## src/rtl/fifo_rd_stream_adapter.sv

```systemverilog
// Read-side FIFO consumer: issues R_EN from EMPTY and a registered skid buffer, presents a valid/ready stream.
// Optional even-parity checking of captured words is enabled by defining RD_PARITY_CHK_EN.
module fifo_rd_stream_adapter #(
  parameter int data_width = 9,
  parameter int BUF_DEPTH  = 3,
  parameter int CNT_WIDTH  = 16
) (
  input  logic                  R_CLK,
  input  logic                  RRST_n,
  input  logic                  EMPTY,
  input  logic [data_width-1:0] O_DATA,
  output logic                  R_EN,
  output logic [data_width-1:0] M_DATA,
  output logic                  M_VALID,
  input  logic                  M_READY,
  output logic [CNT_WIDTH-1:0]  RD_COUNT,
  output logic                  PAR_ERR
);

  localparam int PTR_W = $clog2(BUF_DEPTH);
  localparam int OCC_W = $clog2(BUF_DEPTH + 1);
  localparam logic [PTR_W-1:0] LAST_PTR  = PTR_W'(BUF_DEPTH - 1);
  localparam logic [OCC_W:0]   DEPTH_EXT = (OCC_W + 1)'(BUF_DEPTH);

  logic [data_width-1:0] buf_q [BUF_DEPTH];
  logic [data_width-1:0] buf_d [BUF_DEPTH];
  logic [PTR_W-1:0]      head_q, head_d;
  logic [PTR_W-1:0]      tail_q, tail_d;
  logic [OCC_W-1:0]      occ_q, occ_d;
  logic                  inflight_q, inflight_d;
  logic [CNT_WIDTH-1:0]  cnt_q, cnt_d;
  logic [OCC_W:0]        pending;
  logic                  capture;
  logic                  pop;

  function automatic logic [PTR_W-1:0] ptr_inc(input logic [PTR_W-1:0] p);
    return (p == LAST_PTR) ? '0 : p + PTR_W'(1);
  endfunction

  assign M_VALID  = (occ_q != '0);
  assign M_DATA   = buf_q[head_q];
  assign RD_COUNT = cnt_q;

  // Reads are only issued when every held and in-flight word already has a slot reserved
  always_comb begin
    pending    = {1'b0, occ_q} + {{OCC_W{1'b0}}, inflight_q};
    R_EN       = !EMPTY && (pending < DEPTH_EXT);
    capture    = inflight_q;
    pop        = M_VALID && M_READY;
    inflight_d = R_EN;
    buf_d      = buf_q;
    if (capture) begin
      buf_d[tail_q] = O_DATA;
    end
    tail_d = capture ? ptr_inc(tail_q) : tail_q;
    head_d = pop ? ptr_inc(head_q) : head_q;
    occ_d  = occ_q;
    if (capture && !pop) begin
      occ_d = occ_q + OCC_W'(1);
    end else if (!capture && pop) begin
      occ_d = occ_q - OCC_W'(1);
    end
    cnt_d = pop ? cnt_q + CNT_WIDTH'(1) : cnt_q;
  end

  always_ff @(posedge R_CLK or negedge RRST_n) begin
    if (!RRST_n) begin
      for (int i = 0; i < BUF_DEPTH; i++) begin
        buf_q[i] <= '0;
      end
      head_q     <= '0;
      tail_q     <= '0;
      occ_q      <= '0;
      inflight_q <= 1'b0;
      cnt_q      <= '0;
    end else begin
      buf_q      <= buf_d;
      head_q     <= head_d;
      tail_q     <= tail_d;
      occ_q      <= occ_d;
      inflight_q <= inflight_d;
      cnt_q      <= cnt_d;
    end
  end

`ifdef RD_PARITY_CHK_EN
  logic par_err_q, par_err_d;

  // Sticky flag: any odd-parity word seen on a capture edge latches until reset
  always_comb begin
    par_err_d = par_err_q | (capture & (^O_DATA));
  end

  always_ff @(posedge R_CLK or negedge RRST_n) begin
    if (!RRST_n) begin
      par_err_q <= 1'b0;
    end else begin
      par_err_q <= par_err_d;
    end
  end

  assign PAR_ERR = par_err_q;
`else
  assign PAR_ERR = 1'b0;
`endif

  occ_bound_a: assert property (@(posedge R_CLK) disable iff (!RRST_n)
    ({1'b0, occ_q} <= DEPTH_EXT));

endmodule

```

## config.mk

```make
export PLATFORM = ihp-sg13g2
export DESIGN_NAME = fifo_rd_stream_adapter
export DESIGN_NICKNAME = d
export VERILOG_FILES = /design/src/rtl/fifo_rd_stream_adapter.sv
export SDC_FILE = /design/constraint.sdc
export NUM_CORES = 1
export LEC_CHECK = 0
export BUFFER_PORTS_ARGS = -buffer_cell sg13g2_buf_4
export CORE_MARGIN = 20
export CORE_UTILIZATION = 50
export CTS_BUF_LIST = sg13g2_buf_8 sg13g2_buf_16
export DETAILED_ROUTE_END_ITERATION = 7
export HOLD_SLACK_MARGIN = 0.12
export PLACE_DENSITY = 0.71
export REMOVE_ABC_BUFFERS = 1
export SYNTH_ARGS = -nofsm -noshare
export SYNTH_HDL_FRONTEND = slang
export SYNTH_SLANG_ARGS = --single-unit
```

## constraint.sdc

```tcl
create_clock -name R_CLK -period 1.34 [get_ports R_CLK]
set_input_delay 0.201 -clock R_CLK [delete_from_list [all_inputs] [get_ports R_CLK]]
set_output_delay 0.201 -clock R_CLK [all_outputs]
set_load 0.05 [all_outputs]
```

==> results of run 1 <==
==> metrics by stage <==
step	cells	cell area, µm²	utilization (%)
final	257	4940	66.6
after floorplan	179	3950	-
after detailed placement	242	4700	63.3
after global routing	257	4940	66.6
after global placement	242	4700	63.3
after CTS	257	4940	66.6
==> placed cells by master, fill, tap and decap left out, drive strengths merged, types with 6 or more instances in the layout <==
master  count
buf        72
nand2      16
dfrbpq     50
o21ai      15
inv        11
nor2b      14
nand3       6
a21oi      11
mux2       27
xnor2      14
==> routing by layer <==
metal	track usage [%]	vias to the layer above	wire (µm)
Metal5	0	-	0
Metal4	0	0	52
Metal3	8.64	14	2830
Metal2	15.1	675	3950
Metal1	-	817	-
==> worst max-delay path: stages, from the launching register on <==
cell and delay, ns:
dfrbpq_1 0.25, buf_1 0.19, a21oi_1 0.10, o21ai_1 0.12, buf_4 0.16
==> flip-flops by register name, indices dropped and copies added (netlist names) <==
register	count
occ_q	2
RD_COUNT	16
buf_q	27
capture	1
head_q	2
tail_q	2
==> power breakdown <==
| part | total (mW) | internal (mW) | switching (mW) |
|---|---|---|---|
| clock network | 0.870 | 0.507 | 0.363 |
| logic | 2.04 | 0.914 | 1.12 |
| registers | 3.12 | 2.84 | 0.280 |
==> cell families (layout without fill, tap and decap cells) <==
family	count (synthesis)	after routing	share of synthesized area, %
simple gates	52	52	12.0
flops	50	50	61.0
compound gates	27	27	6.19
mux	27	27	12.2
xor+xnor	17	17	6.15
buf+inv	13	83	2.30
other cells	1	1	0.181
==> cell type report <==
| class | count | share of cell area [%] |
|---|---|---|
| multi-input combinational | 123 | 29.7 |
| clock inverter | 6 | 0.661 |
| inverter | 5 | 0.550 |
| tie | 1 | 0.147 |
| clock buffer | 9 | 4.29 |
| sequential | 50 | 49.5 |
| timing repair buffer | 63 | 15.2 |
==> how the worst max path moves through the flow <==
stage,from,to,slack [ns]
after floorplan,RD_COUNT[2],RD_COUNT[9],0.13
after global placement,M_READY,RD_COUNT[9],0.21
after detailed placement,occ_q[1],RD_COUNT[12],0.16
after CTS,head_q[0],M_DATA[3],0.13
after global routing,head_q[0],M_DATA[3],0.04
final,head_q[0],M_DATA[3],0.14
==> flow_summary_export.csv, run 1 <==
group,metric,value,unit
outcome,outcome,"complete, no violations",
layout,syn2layout_area_growth,23.1,%
hold_path,holdPathStages,2,
routing,first_iter_violations,49,
synthesis,syn_area,4020,µm²
synthesis,yosysWarnings,1,
critical_path,r2r_cells,5,
clock_tree,hold_buffers,0,
floorplan,fp.dieW,130,µm
sta,fin_ws,0.141,ns
sta,fmax,0.834,GHz
routing,routedWlPerCell,26.6,µm
synthesis,yosysTopAreaCell,"dfrbpq_1",
layout,regArea,2450,µm²
sta,finalMaxSlewViolations,0,
synthesis,synthFlopType,"dfrbpq_1",
floorplan,initial_core_util,54.1,%
synthesis,synth-seq-cells,50,
sta,worst_pin_slew,0.234,ns
floorplan,die_h,130,µm
clock_tree,cts_htree_levels,3,
grt,grt.overflow.total,0,
critical_path,critPathCaptureType,"output pin",
clock_tree,cts.clk_slew.worst_paths,0.03,ns
hold_path,holdPathEnd,"capture",
synthesis,yosysMostFrequentCell,"dfrbpq_1",
clock_tree,cts_tree,"done",
grt,grt_pass1_wl,10700,µm
routing,wl,6830,µm
critical_path,r2r_slack,0.15,ns
floorplan,dieArea,16800,µm²
layout,multiInputGateArea,1470,µm²
floorplan,io_pins,41,
grt,grt_max_degree,9,
routing,antenna_left,0,
clock_tree,cts-resized-gates,0,
power_and_ir_drop,powerDensity,1220,nW/µm²
hold_path,hp-class,"input pin to register",
place,detailed_place_hpwl,5370,µm
power_and_ir_drop,leakagePower,191,nW
clock_tree,clock_latency,0.17,ns
place,gp_congestion,0.512,
layout,fin_nets,266,
synthesis,synth.distinct_cells,24,
sta,setup_viol,0,
layout,fill_cells,354,
floorplan,tapCellCount,0,
critical_path,regToRegStartpoint,"occ_q[1]",
sta,fin_crit,1.20,ns
grt,grt_pass1_vias,1627,
place,place.port_buffers,39,
layout,drive_gt1_share,20.6,%
sta,rsz0062_at_grt,"no",
critical_path,r2r_end,"RD_COUNT[9]",
sta,fin_crit_sh,89.5,%
place,detailedPlace.worstSlack,0.165,ns
synthesis,postSynthCellCount,187,
floorplan,core,7420,µm²
synthesis,synth.area.top_cells,"dfrbpq_1 (61%), mux2_1 (12%), xnor2_1 (5.1%)",
critical_path,critPathArrivalTime,1.00,ns
power_and_ir_drop,power.total,6.02,mW
clock_tree,postCtsSetupBuffers,0,
grt,gr-usage-all-layers,5.73,%
routing,drc,0,
critical_path,path_class,"register to output pin",
synthesis,synth_commonest_cells,"dfrbpq_1 (50), mux2_1 (27), nand2_1 (15), o21ai_1 (15)",
sta,drv_fanout,0,
critical_path,crit_fanout,7,
critical_path,crit_path_start_kind,"register",
critical_path,required,1.14,ns
synthesis,synth_top_area_share,61.0,%
sta,whs,0.170,ns
routing,via_per_inst,5.86,
clock_tree,cts-root-buf,"buf_8",
sta,setup-tns-final,0,ns
power_and_ir_drop,ir_worst_vdd,7.93,mV
sta,finalHoldViolations,0,
routing,drt_pass1_iterations,4,
synthesis,avgSynthCellArea,21.5,µm²
clock_tree,cts-buffers-inserted,9,
sta,slew_headroom,90.7,%
hold_path,hold_start,"EMPTY",
grt,antenna_found_initial,0,
clock_tree,clockBufferDepth,2,
job,cap_violations,0,
floorplan,rows,22,
clock_tree,cts.sinks,50,
layout,antenna_cells,0,
sta,skew,0.00347,ns
synthesis,yosysSeqAreaShare,61.0,%
routing,via_count,1506,
Power figures use the tool's default switching activity.
==> run 2, diff against run 1 <==
==> constraint.sdc (replaced) <==
create_clock -name R_CLK -period 1.34 [get_ports R_CLK]
set_input_delay 0.134 -clock R_CLK [delete_from_list [all_inputs] [get_ports R_CLK]]
set_output_delay 0.134 -clock R_CLK [all_outputs]
set_load 0.05 [all_outputs]
==> run 2 against run 1 <==
Clock-buffer cell count unchanged. Final cell count stayed put. Hold slack worse by 0.012 ns. Sequential cell count is the same. Clock skew decreased by 0.0019 ns. Sequential power about the same.
==> flow_summary_export.csv, run 2 (synthesis results as in run 1) <==
group,metric,value,unit
critical_path,slowest_delay,0.24,ns
grt,grt.overflow.total,0,
critical_path,crit_path_start_kind,"register",
routing,first_iter_violations,60,
routing,drt_pass1_iterations,2,
grt,antenna_found_initial,0,
floorplan,core,7420,µm²
clock_tree,cts-resized-gates,0,
place,gp_congestion,0.512,
layout,antenna_cells,0,
routing,antenna_left,0,
sta,skew,0.00156,ns
floorplan,io_pins,41,
sta,setup_viol,0,
power_and_ir_drop,powerDensity,1210,nW/µm²
power_and_ir_drop,ir_worst_vdd,6.71,mV
floorplan,fp.dieW,130,µm
routing,routedWlPerCell,26.2,µm
power_and_ir_drop,leakagePower,191,nW
clock_tree,cts.sinks,50,
place,detailedPlace.worstSlack,0.172,ns
power_and_ir_drop,p_sw,1.75,mW
sta,fin_ws,0.143,ns
clock_tree,clock_latency,0.17,ns
grt,grt_pass1_wl,10600,µm
floorplan,initial_core_util,54.1,%
routing,via_count,1491,
grt,gr-usage-all-layers,5.74,%
layout,layout_common_cells,"dfrbpq_1 (50), buf_4 (40), mux2_1 (27)",
clock_tree,postCtsSetupBuffers,0,
layout,fin_nets,266,
layout,regArea,2450,µm²
clock_tree,cts-root-buf,"buf_8",
sta,finalMaxSlewViolations,0,
critical_path,critPathArrivalTime,1.06,ns
hold_path,hp-class,"input pin to register",
power_and_ir_drop,comb_power_share,33.9,%
layout,fill_cells,343,
floorplan,die_h,130,µm
grt,grt_pass1_vias,1640,
floorplan,rows,22,
clock_tree,cts_htree_levels,3,
critical_path,cpMostUsedCell,"buf_1",
sta,fin_crit_sh,89.3,%
sta,setup-tns-final,0,ns
sta,fin_crit,1.20,ns
layout,largest_reg_flops,27,
routing,wl,6730,µm
critical_path,path_buf_inv,3,
clock_tree,cts_tree,"done",
sta,rsz0062_at_grt,"no",
critical_path,critPathCaptureType,"output pin",
critical_path,path_class,"register to output pin",
layout,drive_gt1_share,21.0,%
clock_tree,cts.clk_slew.worst_paths,0.03,ns
power_and_ir_drop,power_frac_seq,51.6,%
outcome,outcome,"complete, no violations",
sta,fmax,0.836,GHz
sta,drv_fanout,0,
place,detailed_place_hpwl,5240,µm
critical_path,r2r_slack,0.17,ns
layout,syn2layout_area_growth,23.4,%
floorplan,dieArea,16800,µm²
layout,top_register,"buf_q",
critical_path,crit_family,"buffers and inverters",
clock_tree,cts-buffers-inserted,9,
power_and_ir_drop,p_int,4.26,mW
place,place.port_buffers,39,
power_and_ir_drop,switching_share,29.1,%
floorplan,tapCellCount,0,
sta,worst_pin_slew,0.223,ns
critical_path,crit_fanout,7,
sta,slew_headroom,91.1,%
power_and_ir_drop,clkPwrFrac,14.5,%
grt,grt_max_degree,9,
layout,final_util,66.7,%
job,cap_violations,0,
routing,drc,0,
critical_path,required,1.21,ns
clock_tree,clockBufferDepth,2,
critical_path,crit_slowest_cell,"dfrbpq_1",
layout,final_common_cell,"dfrbpq_1",
routing,via_per_inst,5.80,
critical_path,path_cells,"buf_1 -> buf_1 -> a21oi_1 -> o21ai_1 -> buf_4",
sta,finalHoldViolations,0,
layout,multiInputGateArea,1470,µm²
==> run 2: worst register-to-register path, stage delays in order (launching register included) <==
cell      delay (ns)
dfrbpq_1        0.25
o21ai_1         0.12
nor4_2          0.21
buf_1           0.20
nand4_1         0.17
xnor2_1         0.11
==> run 2: final cells by class <==
class	instances	share of cell area [%]
clock buffer	9	4.28
clock inverter	6	0.659
inverter	5	0.549
multi-input combinational	123	29.6
sequential	50	49.4
tie	1	0.146
timing repair buffer	63	15.3
==> run 2: power by group through the flow <==
stage / combinational, mW / clock, mW / sequential, mW
floorplan: 1.18 / 0 / 3.23
global placement: 2.01 / 0 / 3.09
detailed placement: 2.05 / 0 / 3.12
CTS: 2.06 / 0.885 / 3.11
global route: 2.17 / 0.936 / 3.15
finish: 2.04 / 0.869 / 3.10
==> run 2: what timing repair did <==
action	CTS	global route
endpoints found under the setup margin	0	0
hold buffers	1	0
hold endpoints to repair	1	0
==> run 2: through the flow <==
step / std cells / hold slack [ns] / cell area, µm² / power (mW)
floorplan: 179 / 0.231 / 3950 / 4.41
global placement: 241 / 0.275 / 4690 / 5.10
detailed placement: 241 / 0.276 / 4690 / 5.17
CTS: 257 / 0.149 / 4960 / 6.06
global route: 257 / 0.141 / 4960 / 6.25
finish: 257 / 0.158 / 4960 / 6.00
==> run 2: final timing paths <==
kind,from,to,cells past startpoint
max,head_q[0],M_DATA[0],5
min,O_DATA[5],buf_q[14],2
max reg2reg,occ_q[0],RD_COUNT[9],5
min reg2reg,RD_COUNT[9],RD_COUNT[9],1
max in group asynchronous,RRST_n,RD_COUNT[12],3
min in group asynchronous,RRST_n,buf_q[3],1
==> run 2: metal layers <==
metal   part of all wire [%]  vias up  GRT usage (%)  wire length (µm)
Metal5                     0        -              0                 0
Metal4                  0.65        0              0                44
Metal3                    42       10           8.43              2810
Metal2                    58      667           15.5              3870
Metal1                     -      814              -                 -
==> run 3, diff against run 2 <==
- clock period: 1.34 -> 1.5 ns (I/O delays scaled with it)
==> run 3 against run 2 <==
Non-clock buffer count is the same. Sequential power shrank 10%. Sequential cell count is the same. Global-route usage grew 0.077 points. Final area shrank 0.11%. Final cell count is the same. Critical endpoint is now M_DATA[5]. Core utilization shrank 0.073 points. Clock skew is essentially flat. First-iteration DRC count shrank 43%. Clock power shrank 10%. Total power shrank 11%. Sequential share of layout area grew 0.054 points.
==> flow_summary_export.csv, run 3 (synthesis results as in run 1) <==
group,metric,value,unit
floorplan,rows,22,
layout,layout_common_cells,"dfrbpq_1 (50), buf_4 (39), mux2_1 (27)",
layout,final_cell_area,4950,µm²
place,gp_congestion,0.513,
layout,top_register,"buf_q",
layout,fin_nets,266,
clock_tree,cts.sinks,50,
grt,grt_max_degree,9,
routing,drt_pass1_iterations,4,
routing,antenna_left,0,
place,place.port_buffers,39,
floorplan,fp.dieW,130,µm
sta,worst_pin_slew,0.256,ns
place,detailed_place_hpwl,5230,µm
clock_tree,postCtsSetupBuffers,0,
sta,setup-tns-final,0,ns
routing,first_iter_violations,34,
floorplan,io_pins,41,
job,cap_violations,0,
routing,via_per_inst,5.80,
outcome,outcome,"complete, no violations",
sta,rsz0062_at_grt,"no",
clock_tree,cts.clk_slew.worst_paths,0.03,ns
sta,fin_crit,1.28,ns
grt,antenna_found_initial,0,
sta,finalMaxSlewViolations,0,
critical_path,path_class,"register to output pin",
power_and_ir_drop,p_sw,1.56,mW
power_and_ir_drop,power_frac_seq,52.0,%
sta,fin_ws,0.216,ns
clock_tree,clockBufferDepth,2,
power_and_ir_drop,leakagePower,192,nW
floorplan,die_h,130,µm
power_and_ir_drop,powerDensity,1080,nW/µm²
routing,drc,0,
place,dpl_cell_area,4690,µm²
sta,drv_fanout,0,
power_and_ir_drop,switching_share,29.1,%
sta,finalHoldViolations,0,
clock_tree,cts-root-buf,"buf_8",
clock_tree,cts_htree_levels,3,
grt,grt_pass1_vias,1620,
sta,setup_viol,0,
layout,antenna_cells,0,
place,detailedPlace.worstSlack,0.292,ns
power_and_ir_drop,p_int,3.80,mW
routing,wl,6690,µm
place,placedCellCount,241,
clock_tree,cts-buffers-inserted,9,
grt,gr-usage-all-layers,5.82,%
layout,final_common_cell,"dfrbpq_1",
sta,fmax,0.779,GHz
power_and_ir_drop,clkPwrFrac,14.5,%
power_and_ir_drop,comb_power_share,33.5,%
critical_path,crit_fanout,7,
sta,fin_crit_sh,85.6,%
critical_path,crit_path_start_kind,"register",
floorplan,initial_core_util,54.1,%
hold_path,hp-class,"input pin to register",
power_and_ir_drop,ir_worst_vdd,11.2,mV
critical_path,critPathArrivalTime,1.13,ns
routing,routedWlPerCell,26.0,µm
critical_path,critPathCaptureType,"output pin",
routing,via_count,1491,
sta,slew_headroom,89.8,%
layout,syn2layout_area_growth,23.3,%
grt,grt_pass1_wl,10700,µm
layout,fin_cells,257,
layout,largest_reg_flops,27,
sta,skew,0.00204,ns
grt,grt.overflow.total,0,
floorplan,dieArea,16800,µm²
floorplan,core,7420,µm²
layout,drive_gt1_share,21.0,%
clock_tree,cts_tree,"done",
clock_tree,clock_latency,0.17,ns
floorplan,tapCellCount,0,
critical_path,required,1.35,ns
==> run 3: timing repair <==
action,in CTS,in global routing
setup endpoints to repair,0,0
gates resized for setup,0,0
hold endpoints to repair,1,0
hold buffers,1,0
==> run 3: power groups by stage <==
| stage | Sequential, mW | Clock (mW) | Combinational (mW) |
|---|---|---|---|
| after global routing | 2.83 | 0.838 | 1.92 |
| after floorplan | 2.89 | 0 | 1.05 |
| final | 2.78 | 0.779 | 1.79 |
| after CTS | 2.79 | 0.796 | 1.82 |
| after global placement | 2.77 | 0 | 1.78 |
| after detailed placement | 2.80 | 0 | 1.80 |
==> run 3: final cells by class <==
cell class	instances	area, µm²
inverters	5	27.2
flip-flops and latches	50	2450
clock inverters	6	32.7
clock buffers	9	212
tie cells	1	7.26
repair buffers	63	755
multi-input cells	123	1470
fillers	342	2470
==> run 3: worst paths after layout <==
| kind | startpoint | endpoint | slack, ns | cells after the start |
|---|---|---|---|---|
| worst min register to register | RD_COUNT[15] | RD_COUNT[15] | 0.28 | 1 |
| worst max register to register | capture | buf_q[21] | 0.31 | 4 |
| worst min-delay path | O_DATA[0] | buf_q[18] | 0.17 | 2 |
| max in group asynchronous | RRST_n | RD_COUNT[15] | 0.80 | 3 |
| worst max-delay path | head_q[1] | M_DATA[5] | 0.22 | 5 |
| min in group asynchronous | RRST_n | buf_q[9] | 0.18 | 1 |
==> run 3: critical path: stages, from the launching register on <==
cell and delay [ns]:
dfrbpq_1 0.27, nor2b_1 0.24, buf_2 0.17, nand2_1 0.07, o21ai_1 0.05, buf_4 0.16
==> run 3: per-stage QoR <==
stage          hold WS (ns)  util (%)  total power, mW
2_1_floorplan         0.247         -             3.94
4_1_cts               0.162      66.7             5.40
3_5_place_dp          0.276      63.1             4.61
3_3_place_gp          0.274      63.1             4.55
6_report              0.173      66.7             5.35
5_1_grt               0.161      66.7             5.58
==> run 3: routing by layer <==
metal	share of wire (%)	routed length, µm	track usage [%]
Metal4	1.9	125	0
Metal3	44	2920	9.01
Metal2	55	3650	15.1
Metal5	0	0	0
